==> src/rtl/alu_control_pipe.sv <==
// -----------------------------------------------------------------------------
// alu_control_pipe
//   Registered ALU control stage between ID and EX of the MIPS datapath.
//   It decodes ALUOp/funct into the ALU control code and flags unsupported
//   operations. It also sequences multi-cycle mult/div operations with a busy
//   counter, and throttles the issue stage with a valid/ready handshake.
//
// Ports
//   clk, rst      rising-edge clock, synchronous active-high reset
//   in_valid      issue stage presents funct_in/alu_op
//   in_ready      stage can accept this cycle
//   funct_in      instruction funct field (6 bits)
//   alu_op        main-control ALUOp (2 bits)
//   stall_in      EX cannot take a new control word
//   alu_ctrl      registered ALU control code (CTRL_W bits, upper bits zero)
//   out_valid     alu_ctrl is valid for EX
//   illegal       registered; the decoded op was unsupported
//   muldiv_start  one-cycle pulse; the mult/div unit starts
//   muldiv_done   one-cycle pulse; last busy cycle of the mult/div sequence
//   busy          mult/div sequence in progress
//   state_dbg     1 while the sequencer FSM is in BUSY (observation only)
//
// Handshake: a word transfers on a rising edge where in_valid & in_ready.
//   in_valid may be raised at any time and the word is held by the issue
//   stage until it transfers. in_ready is low while a mult/div sequence
//   occupies EX, and while the current output word is stalled
//   (out_valid & stall_in). An offer made while in_ready is low is not
//   queued.
// -----------------------------------------------------------------------------
module alu_control_pipe #(
    parameter int CTRL_W  = 4,
    parameter int MUL_LAT = 4,
    parameter int DIV_LAT = 32
) (
    input  logic              clk,
    input  logic              rst,
    input  logic              in_valid,
    output logic              in_ready,
    input  logic [5:0]        funct_in,
    input  logic [1:0]        alu_op,
    input  logic              stall_in,
    output logic [CTRL_W-1:0] alu_ctrl,
    output logic              out_valid,
    output logic              illegal,
    output logic              muldiv_start,
    output logic              muldiv_done,
    output logic              busy,
    output logic              state_dbg
);

    localparam int MAX_LAT = (MUL_LAT > DIV_LAT) ? MUL_LAT : DIV_LAT;
    localparam int CNT_W   = $clog2(MAX_LAT + 1);

    localparam logic [3:0] CTRL_MULT = 4'b1101;
    localparam logic [3:0] CTRL_DIV  = 4'b1110;

    localparam logic [CNT_W-1:0] MUL_CNT = CNT_W'(MUL_LAT - 1);
    localparam logic [CNT_W-1:0] DIV_CNT = CNT_W'(DIV_LAT - 1);

    typedef enum logic {
        IDLE = 1'b0,
        BUSY = 1'b1
    } state_t;

    state_t            state_q, state_d;
    logic [CNT_W-1:0]  cnt_q, cnt_d;
    logic [CTRL_W-1:0] alu_ctrl_q, alu_ctrl_d;
    logic              out_valid_q, out_valid_d;
    logic              illegal_q, illegal_d;
    logic              start_q, start_d;
    logic              done_q, done_d;
    logic              busy_q, busy_d;

    logic [3:0]        dec_ctrl;
    logic              dec_illegal;
    logic              dec_muldiv;
    logic [CNT_W-1:0]  dec_cnt;
    logic              hold;
    logic              accept;

    // ---------------------------------------------------------------- decode
    always_comb begin
        dec_ctrl    = 4'b0000;
        dec_illegal = 1'b0;
        unique case (alu_op)
            2'b00: dec_ctrl = 4'b0010;
            2'b01: dec_ctrl = 4'b0110;
            2'b11: dec_illegal = 1'b1;
            2'b10: begin
                unique case (funct_in)
                    6'b100000: dec_ctrl = 4'b0010;
                    6'b100010: dec_ctrl = 4'b0110;
                    6'b100100: dec_ctrl = 4'b0000;
                    6'b100101: dec_ctrl = 4'b0001;
                    6'b101010: dec_ctrl = 4'b0111;
                    6'b100111: dec_ctrl = 4'b1100;
                    6'b100110: dec_ctrl = 4'b0011;
                    6'b000000: dec_ctrl = 4'b1000;
                    6'b000010: dec_ctrl = 4'b1001;
                    6'b000011: dec_ctrl = 4'b1010;
                    6'b011000: dec_ctrl = CTRL_MULT;
                    6'b011010: dec_ctrl = CTRL_DIV;
                    default:   dec_illegal = 1'b1;
                endcase
            end
            default: dec_illegal = 1'b1;
        endcase
    end

    // An illegal decode always yields 0000, so it can never look like mult/div.
    assign dec_muldiv = ~dec_illegal & ((dec_ctrl == CTRL_MULT) | (dec_ctrl == CTRL_DIV));
    assign dec_cnt    = (dec_ctrl == CTRL_MULT) ? MUL_CNT : DIV_CNT;

    // ------------------------------------------------------------- handshake
    assign hold     = out_valid_q & stall_in;
    assign in_ready = (state_q == IDLE) & ~hold;
    assign accept   = in_valid & in_ready;

    // ------------------------------------------------------- next-state logic
    always_comb begin
        state_d     = state_q;
        cnt_d       = cnt_q;
        alu_ctrl_d  = alu_ctrl_q;
        out_valid_d = out_valid_q;
        illegal_d   = illegal_q;
        start_d     = 1'b0;
        done_d      = 1'b0;
        busy_d      = 1'b0;

        // Output word: held while stalled, loaded on accept, otherwise it
        // drops valid but keeps the last code/illegal value.
        if (!hold) begin
            if (accept) begin
                alu_ctrl_d  = CTRL_W'(dec_ctrl);
                illegal_d   = dec_illegal;
                out_valid_d = 1'b1;
            end else begin
                out_valid_d = 1'b0;
            end
        end

        // The sequencer is not frozen by stall_in.
        unique case (state_q)
            IDLE: begin
                if (accept && dec_muldiv) begin
                    start_d = 1'b1;
                    if (dec_cnt == '0) begin
                        // Single-cycle op: start and done coincide, no BUSY.
                        done_d = 1'b1;
                    end else begin
                        state_d = BUSY;
                        cnt_d   = dec_cnt;
                    end
                end
            end
            BUSY: begin
                // The start cycle counts as the first occupied cycle. busy and
                // done are registered, so they are computed one cycle ahead:
                // done is shown in the cycle where the counter reads zero.
                if (cnt_q == '0) begin
                    state_d = IDLE;
                end else begin
                    cnt_d  = cnt_q - CNT_W'(1);
                    busy_d = 1'b1;
                    done_d = (cnt_q == CNT_W'(1));
                end
            end
            default: state_d = IDLE;
        endcase
    end

    // ---------------------------------------------------------------- flops
    always_ff @(posedge clk) begin
        if (rst) begin
            state_q     <= IDLE;
            cnt_q       <= '0;
            alu_ctrl_q  <= '0;
            out_valid_q <= 1'b0;
            illegal_q   <= 1'b0;
            start_q     <= 1'b0;
            done_q      <= 1'b0;
            busy_q      <= 1'b0;
        end else begin
            state_q     <= state_d;
            cnt_q       <= cnt_d;
            alu_ctrl_q  <= alu_ctrl_d;
            out_valid_q <= out_valid_d;
            illegal_q   <= illegal_d;
            start_q     <= start_d;
            done_q      <= done_d;
            busy_q      <= busy_d;
        end
    end

    assign alu_ctrl     = alu_ctrl_q;
    assign out_valid    = out_valid_q;
    assign illegal      = illegal_q;
    assign muldiv_start = start_q;
    assign muldiv_done  = done_q;
    assign busy         = busy_q;
    assign state_dbg    = (state_q == BUSY);

endmodule
==> config.mk <==
export PLATFORM = ihp-sg13g2
export DESIGN_NAME = alu_control_pipe
export DESIGN_NICKNAME = d
export VERILOG_FILES = /design/src/rtl/alu_control_pipe.sv
export SDC_FILE = /design/constraint.sdc
export NUM_CORES = 1
export LEC_CHECK = 0
export BUFFER_PORTS_ARGS = -buffer_cell sg13g2_buf_2
export CAP_MARGIN = 20
export CORE_AREA = 22 22 85 88
export DETAILED_ROUTE_END_ITERATION = 6
export DIE_AREA = 0 0 107 110
export PLACE_DENSITY_LB_ADDON = 0.1
export SKIP_LAST_GASP = 1
export SLEW_MARGIN = 10
export SYNTH_ARGS = -nofsm -noshare
export SYNTH_HDL_FRONTEND = slang
export SYNTH_SLANG_ARGS = --single-unit
==> constraint.sdc <==
create_clock -name clk -period 1.45 [get_ports clk]
set_input_delay 0.435 -clock clk [delete_from_list [all_inputs] [get_ports clk]]
set_output_delay 0.435 -clock clk [all_outputs]
set_load 0.02 [all_outputs]
=== After elaboration in Yosys (flattened, before gate mapping) ===
Cells that the tools add are included.

* Add/subtract/negate cells: 1
* Equal/unequal tests: 20
* Mux-type cells: 19
* Bitwise logic cells: 8
* Reductions and logical operators: 10

{| class="wikitable"
|+ Operators with widths
! operator !! number
|-
| 4-bit case mux with 11 select lines || 1
|-
| 6-bit equality test, second input constant || 7
|-
| 6-bit logical NOT || 3
|-
| 6-bit 2-to-1 mux || 3
|-
| 6-bit by 2-bit equality test with 1-bit output, second input constant || 2
|-
| 6-bit by 5-bit equality test with 1-bit output, second input constant || 2
|-
| 4-bit case mux with 3 select lines || 1
|-
| 6-bit case mux with 2 select lines || 1
|-
| 12-bit OR reduction || 1
|-
| 1-bit 2-to-1 mux || 9
|-
| 4-bit equality test, second input constant || 2
|-
| 6-bit by 1-bit equality test with 1-bit output, second input constant || 1
|-
| 1-bit case mux with 2 select lines || 3
|-
| 6-bit by 1-bit subtractor with 6-bit output, second input constant || 1
|-
| 5-bit 2-to-1 mux || 1
|-
| 1-bit bitwise AND || 4
|-
| 2-bit equality test, second input constant || 2
|-
| 2-bit inequality test, second input constant || 2
|-
| 2-bit OR reduction || 2
|-
| 1-bit inverter || 3
|-
| 3-bit AND reduction || 1
|-
| 2-bit by 1-bit equality test with 1-bit output, second input constant || 1
|-
| 2-bit logical NOT || 1
|-
| 2-bit by 1-bit inequality test with 1-bit output, second input constant || 1
|-
| 3 further kinds || 3
|}

* Bits in registers: 16
* Input port bits: 12
* Output and inout port bits: 11
* Word-level logic and storage cells: 66

=== Logic depth before layout (Yosys ltp) ===
Gate-level depths: netlist of run 1.

* Depth after elaboration: 9
* Gate-level depth with buffers: 8
* Mapped depth without buffers: 6

=== Worst setup path after synthesis of run 1 ===
Ideal clock, no wire load.

* Kind: input port to flip-flop
* Start: input port stall_in
* End: register cnt_q[3]
* Setup time: 125 ps
* Arrival: 1181 ps
* Required time: 1325 ps
* Setup slack: 144 ps
* Cell stages on the path: 7
* Path buffers: 1
* Cells stage by stage: a21oi_2 > and4_1 > o21ai_1 > a22oi_1 > buf_4 > a21o_1 > a21oi_1

* Cells in the longest elaborated chain, start to end: 7

{| class="wikitable"
|+ Ends and longest elaborated chain
! element !! line !! RTL
|-
| start: declaration || 41 || <nowiki>input logic stall_in,</nowiki>
|-
| 1-bit bitwise AND || 115 || <nowiki>assign hold = out_valid_q & stall_in;</nowiki>
|-
| 1-bit inverter (no source line) || - ||
|-
| 1-bit bitwise AND || 116 || <nowiki>assign in_ready = (state_q == IDLE) & ~hold;</nowiki>
|-
| 1-bit bitwise AND || 117 || <nowiki>assign accept = in_valid & in_ready;</nowiki>
|-
| 1-bit logical AND || 145 || <nowiki>if (accept && dec_muldiv) begin</nowiki>
|-
| 2-bit by 1-bit inequality test with 1-bit output (no source line) || - ||
|-
| 3-bit AND reduction (no source line) || - ||
|-
| end signal: assignment || 185 || <nowiki>cnt_q <= cnt_d;</nowiki>
|-
| end: declaration || 66 || <nowiki>logic [CNT_W-1:0] cnt_q, cnt_d;</nowiki>
|}

No other way between the ends.
A chain may end at the register's enable or synchronous reset.

=== Final worst setup path of run 1 ===
* Start: input port funct_in[4]
* End: register cnt_q[2]

* Cells in the longest elaborated chain, start to end: 9
* Elaborated cells on any way between the ends: 31
* Those cells by class: eq/ne (15); mux (8); bitwise (3); reduce/logical (5)

{| class="wikitable"
|+ Ends and longest elaborated chain
! element !! line !! RTL
|-
| start: declaration || 39 || <nowiki>input logic [5:0] funct_in,</nowiki>
|-
| 6-bit by 5-bit equality test with 1-bit output, or another cell as far along || 90 || <nowiki>unique case (funct_in)</nowiki>
|-
| 4-bit case mux with 11 select lines / 12-bit OR reduction (equally long branches) || - ||
|-
| 4-bit case mux with 3 select lines / 1-bit 2-to-1 mux (equally long branches) || 85, 90 ||
|-
| 4-bit equality test, or another cell as far along || 111, 112 ||
|-
| 1-bit OR / 1-bit inverter (equally long branches) || 111 || <nowiki>assign dec_muldiv = ~dec_illegal & ((dec_ctrl == CTRL_MULT) | (dec_ctrl == CTRL_DIV));</nowiki>
|-
| 1-bit bitwise AND || 111 ||
|-
| 1-bit logical AND || 145 ||
|-
| 2-bit by 1-bit inequality test with 1-bit output (no source line) || - ||
|-
| 3-bit AND reduction (no source line) || - ||
|}

Parallel ways exist; a longest one is shown, timed or not. The select of a mux whose other input is x is not followed.

==> impl_metrics.yaml, run 1 <==
setup_path:
  critical_path_class: "input pin to flip-flop"
  path_max_fanout: 8
  arrival_ps: 1360
  cp-end-kind: "flip-flop"
  slowest_delay_ps: 150
  cp_cell_sequence: "buf_2, nand2b_2, buf_1, nor2_1, a22oi_1, a22oi_1, buf_2, nand4_1, nand2b_1"
  cp_slowest_cell: "buf_2"
  r2r-end: "cnt_q[3]"
  r2r_slack_ps: 240
  ff2ff_path_depth: 7
  r2r_start: "cnt_q[0]"
  startpoint_type: "input pin"
  cp_data_required_time_ps: 1510
drt:
  wl_um: 4010
  wl_per_cell_um: 19.9
  routed-via-count: 1204
  drc: 0
  dr.pass1.iters: 4
  ant_nets: 0
  avgViaCountPerCell: 5.99
  drt-initial-drc-count: 52
yosys:
  yosysSeqAreaShare: 0.369
  yosys-top-cells-area: "dfrbpq_1 37%, o21ai_1 7.3%, a21oi_1 6.0%"
  postSynthCellCount: 149
  ys_types: 30
  ys_ff_latch: 16
  synth_area_um2: 2130
  synth_top_area_frac: 0.369
  synth_top_area_cell: "dfrbpq_1"
  yosysWarnings: 1
  synth_commonest_cells: "17 x o21ai_1, 16 x dfrbpq_1, 14 x a21oi_1"
  synth_flop_cell: "dfrbpq_1"
  syn_area_per_cell_um2: 14.3
  yosysMostFrequentCell: "o21ai_1"
min_path:
  holdPathStages: 2
  min-delay-start: "cnt_q[5]"
  min_path_type: "flip-flop to flip-flop"
  whs_endpoint: "cnt_q[5]"
die:
  placementRows: 17
  n_tap_cell: 0
  fp.dieH_um: 110
  core_um2: 4040
  initial_core_util: 0.526
  pin_count: 23
  die_w_um: 107
  die-area_um2: 11800
power_and_ir_drop:
  p_total_w: 0.000881
  sw_frac_of_total: 0.187
  ir_worst_vdd_mv: 0.940
  p_per_area_nw_per_um2: 359
  seq_power_share: 0.689
  leakagePower_nw: 104
  clockPowerShare: 0.189
  p_comb_frac: 0.123
  p_int_w: 0.000716
  power.switching_w: 0.000165
global_routing:
  grt_antenna_before_repair: 0
  grtUsageTotal: 0.0500
  grt_pass1_vias: 1215
  grt_max_degree: 9
  grt_first_pass_wirelength_um: 6500
  gr-total-overflow: 0
run:
  cap_violations: 0
placement:
  dpl.hpwl_um: 3270
  gp_congestion: 0.498
  io_buffers: 22
sta:
  worst_pin_slew_ps: 189
  setup_viol: 0
  clock_skew_ps: 12.2
  finalCritPeriodShare: 0.898
  hold_ws_ps: 288
  fin_crit_ps: 1300
  fanout_violations: 0
  max_freq_ghz: 0.768
  rsz0062_at_grt: "no"
  drv_slew: 0
  finalHoldViolations: 0
  relSlewSlack: 0.924
layout:
  syn_to_final_growth_pct: 15.3
  antenna_cells: 0
  fill_cells: 251
  drive_gt1_frac: 0.169
  finalNetCount: 215
clock_tree:
  post-cts-setup-buffer-count: 0
  cts_resized: 0
  clock_path_buffers: 2
  cts_root_buffer: "buf_2"
  cts.hold.buffers_added: 0
  clkSlewWorstSetupHoldPaths_ps: 50
  cts_buffers: 5
  clkSinkCount: 16
  htreeDepth: 2
  clk_latency_ps: 190
  tritoncts: "built"
status:
  status: "finished clean"
-- critical path: cells and delay by family --
family	cells	cell delay, ps
buffers and inverters	3	320
AOI/OAI and AO/OA	2	230
and+or+nand+nor	4	380
-- routing by layer --
layer | vias to the layer above | wire [um] | global-route usage
Metal5 | - | 1 | 0
Metal4 | 2 | 108 | 0
Metal3 | 43 | 1900 | 0.0838
Metal2 | 538 | 2000 | 0.120
Metal1 | 621 | - | -
-- power groups by stage --
stage	Sequential, W	Combinational, W	Clock (W)
final	0.000607	0.000108	0.000166
after CTS	0.000607	0.000107	0.000170
after floorplan	0.000620	0.0000700	0
after detailed placement	0.000616	0.000106	0
after global placement	0.000615	0.000104	0
after global routing	0.000606	0.000120	0.000185
-- layout make-up --
class / count / area [um^2] / area share
Clock buffer: 5 / 45.4 / 0.0185
Tie cell: 16 / 116 / 0.0474
Timing Repair Buffer: 41 / 345 / 0.141
Sequential cell: 16 / 784 / 0.320
Inverter: 9 / 49.0 / 0.0200
Multi-Input combinational cell: 114 / 1110 / 0.454
-- worst max path at each step --
stage / cells after the start / slack, ps / start / end
2_1_floorplan: 7 / 140 / stall_in / cnt_q[3]
3_3_place_gp: 8 / 10 / funct_in[4] / cnt_q[2]
3_5_place_dp: 9 / -30 / funct_in[4] / cnt_q[1]
4_1_cts: 9 / 160 / funct_in[4] / cnt_q[1]
5_1_grt: 8 / 70 / funct_in[2] / cnt_q[2]
6_report: 9 / 150 / funct_in[4] / cnt_q[2]
-- layout by cell type, fill, tap and decap left out, drive strengths merged --
| cell type | synthesis | layout |
|---|---|---|
| nor3 | 5 | 5 |
| nand2b | 6 | 6 |
| or3 | 3 | 3 |
| o21ai | 17 | 17 |
| a21oi | 15 | 15 |
| and3 | 1 | 1 |
| nand3b | 5 | 5 |
| a22oi | 8 | 8 |
| buf | 9 | 46 |
| inv | 9 | 9 |
| mux2 | 1 | 1 |
| nor2 | 10 | 10 |
| or2 | 3 | 3 |
| nand2 | 12 | 12 |
| nand3 | 3 | 3 |
| xor2 | 1 | 1 |
| nor2b | 6 | 6 |
| a21o | 6 | 6 |
| nand4 | 2 | 2 |
| and4 | 2 | 2 |
| and2 | 4 | 4 |
| nor4 | 4 | 4 |
| dfrbpq | 16 | 16 |
| tiehi | 1 | 16 |
-- metrics by stage --
stage / cell area, um^2 / worst slack, ps / instances / utilization / TNS (ps)
floorplan: 2240 / 144 / 164 / - / 0
global placement: 2410 / 14.8 / 196 / 0.595 / 0
detailed placement: 2410 / -31.3 / 196 / 0.595 / -72.8
CTS: 2450 / 163 / 201 / 0.607 / 0
global route: 2450 / 67.6 / 201 / 0.607 / 0
finish: 2450 / 148 / 201 / 0.607 / 0
-- sequential cells by signal, summed over array words and instances (netlist names) --
signal and cells:
alu_ctrl 4, illegal 1, busy 1, cnt_q 6
out_valid 1, muldiv_done 1, state_dbg 1, muldiv_start 1
-- logic make-up (layout without fill, tap and decap cells) --
group                     after synthesis  in the layout  share of synthesized area
and+or+nand+nor                        66             66                      0.292
xor gates and xnor gates                1              1                    0.00683
DFF                                    16             16                      0.369
buffers and inverters                  18             55                      0.105
muxes                                   1              1                    0.00853
AOI/OAI and AO/OA                      46             46                      0.216
other                                   1             16                    0.00341
No activity file was read; power rests on OpenSTA's default activity.
==> run 2, diff against run 1 <==
Settings changed: CORE_AREA 22 22 85 88 to 22 22 91 94, DIE_AREA 0 0 107 110 to 0 0 113 116, SKIP_CTS_REPAIR_TIMING set to 1.
==> impl_metrics.yaml, run 2 (synthesized netlist as in run 1, its figures left out) <==
status:
  status: "finished clean"
clock_tree:
  cts_buffers: 5
  clkSlewWorstSetupHoldPaths_ps: 50
  cts_root_buffer: "buf_2"
  clkSinkCount: 16
  htreeDepth: 2
  tritoncts: "built"
  clock_path_buffers: 2
  clk_latency_ps: 190
die:
  n_tap_cell: 0
  pin_count: 23
  die-area_um2: 13100
  core_um2: 4670
  die_w_um: 113
  fp.dieH_um: 116
  placementRows: 18
  initial_core_util: 0.455
layout:
  finalInstanceArea_um2: 2530
  drive_gt1_frac: 0.146
  multi_input_area_um2: 1110
  finalNetCount: 226
  top_register: "cnt_q"
  largest_reg_flops: 6
  final_common_cell: "buf_1"
  final_cell_mix: "29 x buf_1, 28 x buf_2, 17 x o21ai_1"
  syn_to_final_growth_pct: 18.8
  fill_cells: 301
  ff_latch_area_um2: 784
  antenna_cells: 0
drt:
  ant_nets: 0
  drt-initial-drc-count: 96
  wl_per_cell_um: 20.1
  dr.pass1.iters: 4
  routed-via-count: 1223
  wl_um: 4260
  drc: 0
  avgViaCountPerCell: 5.77
setup_path:
  cp-end-kind: "flip-flop"
  startpoint_type: "input pin"
  path_max_fanout: 8
  crit_top_cell: "buf_2"
  critPathTopFamily: "buffers and inverters"
  cp_num_buf_inv: 3
  cp_data_required_time_ps: 1510
  critical_path_class: "input pin to flip-flop"
  cp_slowest_cell: "nor3_1"
  slowest_delay_ps: 150
  cp_cell_sequence: "buf_2, buf_1, nor3_1, o21ai_1, a22oi_1, buf_2, nand3b_1, a21oi_1"
  arrival_ps: 1390
global_routing:
  grtUsageTotal: 0.0485
  grt_first_pass_wirelength_um: 7040
  grt_pass1_vias: 1182
  grt_antenna_before_repair: 0
  grt_max_degree: 9
  gr-total-overflow: 0
sta:
  fanout_violations: 0
  finalCritPeriodShare: 0.915
  worst_pin_slew_ps: 195
  rsz0062_at_grt: "no"
  drv_slew: 0
  finalHoldViolations: 0
  relSlewSlack: 0.922
  fin_crit_ps: 1330
  setup_viol: 0
  clock_skew_ps: 4.02
  max_freq_ghz: 0.754
  setup_tns_ps: 0
placement:
  dpl.hpwl_um: 3500
  gp_congestion: 0.483
  io_buffers: 22
  post_dp_cell_area_um2: 2480
power_and_ir_drop:
  leakagePower_nw: 138
  p_total_w: 0.000881
  ir_worst_vdd_mv: 2.44
  p_per_area_nw_per_um2: 349
min_path:
  min_path_type: "flip-flop to flip-flop"
run:
  cap_violations: 0
run 2: cell count changes in the layout (fill, tap and decap cells not counted), sizes merged:
cell / delta
buf: +11
run 2: worst register-to-register path, delay by kind of cell (launching register included):
family / cells / stage delay (ps)
buffers and inverters: 1 / 140
AOI/OAI and AO/OA: 4 / 390
and+or+nand+nor: 2 / 310
DFF: 1 / 250
run 2: metrics by stage:
step | util | setup WS, ps | hold slack [ps] | std cells
2_1_floorplan | - | 144 | 258 | 164
3_3_place_gp | 0.531 | 7.85 | 278 | 207
3_5_place_dp | 0.531 | -61.2 | 283 | 207
4_1_cts | 0.541 | 134 | 301 | 212
5_1_grt | 0.541 | 72.8 | 325 | 212
6_report | 0.541 | 123 | 295 | 212
run 2: metal layers:
layer   GRT usage  share of wire  wire length [um]
Metal2      0.136           0.58              2480
Metal3     0.0654           0.39              1650
Metal4          0          0.032               135
Metal5          0              0                 0
run 2: area by class of cell:
type | instances | share of cell area
Clock buffer | 5 | 0.0180
Timing Repair Buffer | 52 | 0.166
Tie cell | 16 | 0.0460
Sequential cell | 16 | 0.310
Multi-Input combinational cell | 114 | 0.440
Inverter | 9 | 0.0194
run 2: final timing paths:
path / start / end / slack [ps] / cells past startpoint
setup / recovery: funct_in[0] / cnt_q[1] / 120 / 8
hold / removal: cnt_q[5] / cnt_q[5] / 300 / 2
setup reg to reg: cnt_q[0] / cnt_q[3] / 240 / 7
hold reg to reg: cnt_q[5] / cnt_q[5] / 300 / 2
run 2: where the power goes:
part,switching [W],internal (W)
Combinational,0.0000658,0.0000471
Sequential,0.00000292,0.000604
Clock,0.0000925,0.0000680
Total,0.000161,0.000719
==> run 3, diff against run 2 <==
Settings changed: GPL_TIMING_DRIVEN set to 0, PLACE_DENSITY_LB_ADDON 0.1 to 0.12, SETUP_SLACK_MARGIN set to 0.3.
==> impl_metrics.yaml, run 3 (synthesized netlist as in run 1, its figures left out) <==
min_path:
  holdPathStages: 2
  min_path_type: "flip-flop to flip-flop"
clock_tree:
  cts_root_buffer: "buf_2"
  cts_buffers: 5
  htreeDepth: 2
  clock_path_buffers: 2
  clkSlewWorstSetupHoldPaths_ps: 50
  clk_latency_ps: 180
  clkSinkCount: 16
  tritoncts: "built"
global_routing:
  grt_first_pass_wirelength_um: 6960
  grt_max_degree: 9
  gr-total-overflow: 0
  grt_pass1_vias: 1117
  grt_antenna_before_repair: 0
  grtUsageTotal: 0.0478
layout:
  finalNetCount: 226
  antenna_cells: 0
  fill_cells: 232
  drive_gt1_frac: 0.255
  fin_util: 0.647
  final_cell_mix: "19 x buf_2, 17 x o21ai_1, 16 x buf_1, 16 x tiehi, 15 x dfrbpq_1"
  syn_to_final_growth_pct: 42.2
  layout.cells.non_filler: 212
  largest_reg_flops: 6
  final_common_cell: "buf_2"
  top_register: "cnt_q"
sta:
  finalCritPeriodShare: 0.951
  relSlewSlack: 0.917
  finalHoldViolations: 0
  rsz0062_at_grt: "yes"
  fanout_violations: 0
  worst_pin_slew_ps: 209
  max_freq_ghz: 0.725
  setup_viol: 0
  setup_tns_ps: 0
  clock_skew_ps: 6.04
  fin_crit_ps: 1380
  fin_ws_ps: 70.3
  drv_slew: 0
die:
  pin_count: 23
  n_tap_cell: 0
  placementRows: 18
  die_w_um: 113
  core_um2: 4670
  die-area_um2: 13100
  fp.dieH_um: 116
  initial_core_util: 0.455
power_and_ir_drop:
  clockPowerShare: 0.170
  leakagePower_nw: 130
  power.switching_w: 0.000174
  p_int_w: 0.000769
  p_per_area_nw_per_um2: 312
  sw_frac_of_total: 0.184
  seq_power_share: 0.644
  p_comb_frac: 0.186
  ir_worst_vdd_mv: 2.72
drt:
  routed-via-count: 1283
  dr.pass1.iters: 4
  wl_um: 5020
  drc: 0
  wl_per_cell_um: 23.7
  drt-initial-drc-count: 136
  avgViaCountPerCell: 6.05
  ant_nets: 0
setup_path:
  critical_path_class: "input pin to flip-flop"
  arrival_ps: 1440
  path_max_fanout: 8
  cp-end-kind: "flip-flop"
  slowest_delay_ps: 200
  cp_slowest_cell: "nand3b_1"
  r2r_slack_ps: 210
  cp_num_buf_inv: 4
  cp_cell_sequence: "buf_16, buf_16, nand3b_1, nor2_1, o21ai_1, a22oi_1, buf_4, buf_8, a21o_1, a21oi_1"
  crit_top_cell: "buf_16"
  critPathTopFamily: "compound AO/OA/AOI/OAI gates"
  ff2ff_path_depth: 9
  path_depth: 10
  startpoint_type: "input pin"
  cp_data_required_time_ps: 1510
placement:
  gp_congestion: 0.483
  placed_cells: 193
  io_buffers: 20
  dpl.hpwl_um: 3560
  preCtsSetupSlack_ps: -441
status:
  status: "finished clean"
run:
  cap_violations: 0
[run 3: cell types whose count changed in the layout (fill, tap and decap cells not counted), moves of 2 or more]
cell and change:
buf_1 -13, buf_16 +7, buf_2 -9, buf_4 +5, buf_8 +10, nor2_1 -2, nor2_2 +2, nor2b_1 -2
nor2b_2 +2
[run 3: area by class of cell]
class                   instances  area, um^2  area share
repair buffers                 43         626       0.207
multi-input cells             114        1160       0.382
plain buffers                   9         243      0.0804
clock buffers                   5        45.4      0.0150
inverters                       9        50.8      0.0168
flip-flops and latches         16         786       0.260
tie cells                      16         116      0.0384
[run 3: metrics by stage]
stage               cell area (um^2)  hold slack [ps]  total power, W
floorplan                       2260              258        0.000693
global placement                2440              270        0.000726
detailed placement              2510              268        0.000733
CTS                             2550              285        0.000890
global route                    3020              306        0.000978
finish                          3020              285        0.000943
[run 3: routing by layer]
metal	vias up	track usage	wire (um)
Metal3	52	0.0609	1790
Metal2	582	0.139	2980
Metal1	647	-	-
Metal4	2	0	245
Metal5	-	0	3
[run 3: path summary, 6_finish.rpt]
| check | end | start |
|---|---|---|
| setup / recovery | cnt_q[3] | funct_in[3] |
| hold / removal | cnt_q[5] | cnt_q[5] |
| setup reg to reg | cnt_q[3] | state_dbg |
| hold reg to reg | cnt_q[5] | cnt_q[5] |
[run 3: power groups by stage]
stage / clock, W / combinational (W) / sequential (W)
6_report: 0.000160 / 0.000175 / 0.000608
5_1_grt: 0.000184 / 0.000187 / 0.000607
4_1_cts: 0.000165 / 0.000118 / 0.000607
3_5_place_dp: 0 / 0.000118 / 0.000616
3_3_place_gp: 0 / 0.000110 / 0.000615
2_1_floorplan: 0 / 0.0000732 / 0.000620
[run 3: worst min-delay path, delay by kind of cell, from the launching register on]
| family | cells | cell delay, ps |
|---|---|---|
| buf+inv | 1 | 30 |
| flops | 1 | 180 |
| simple gates | 1 | 40 |
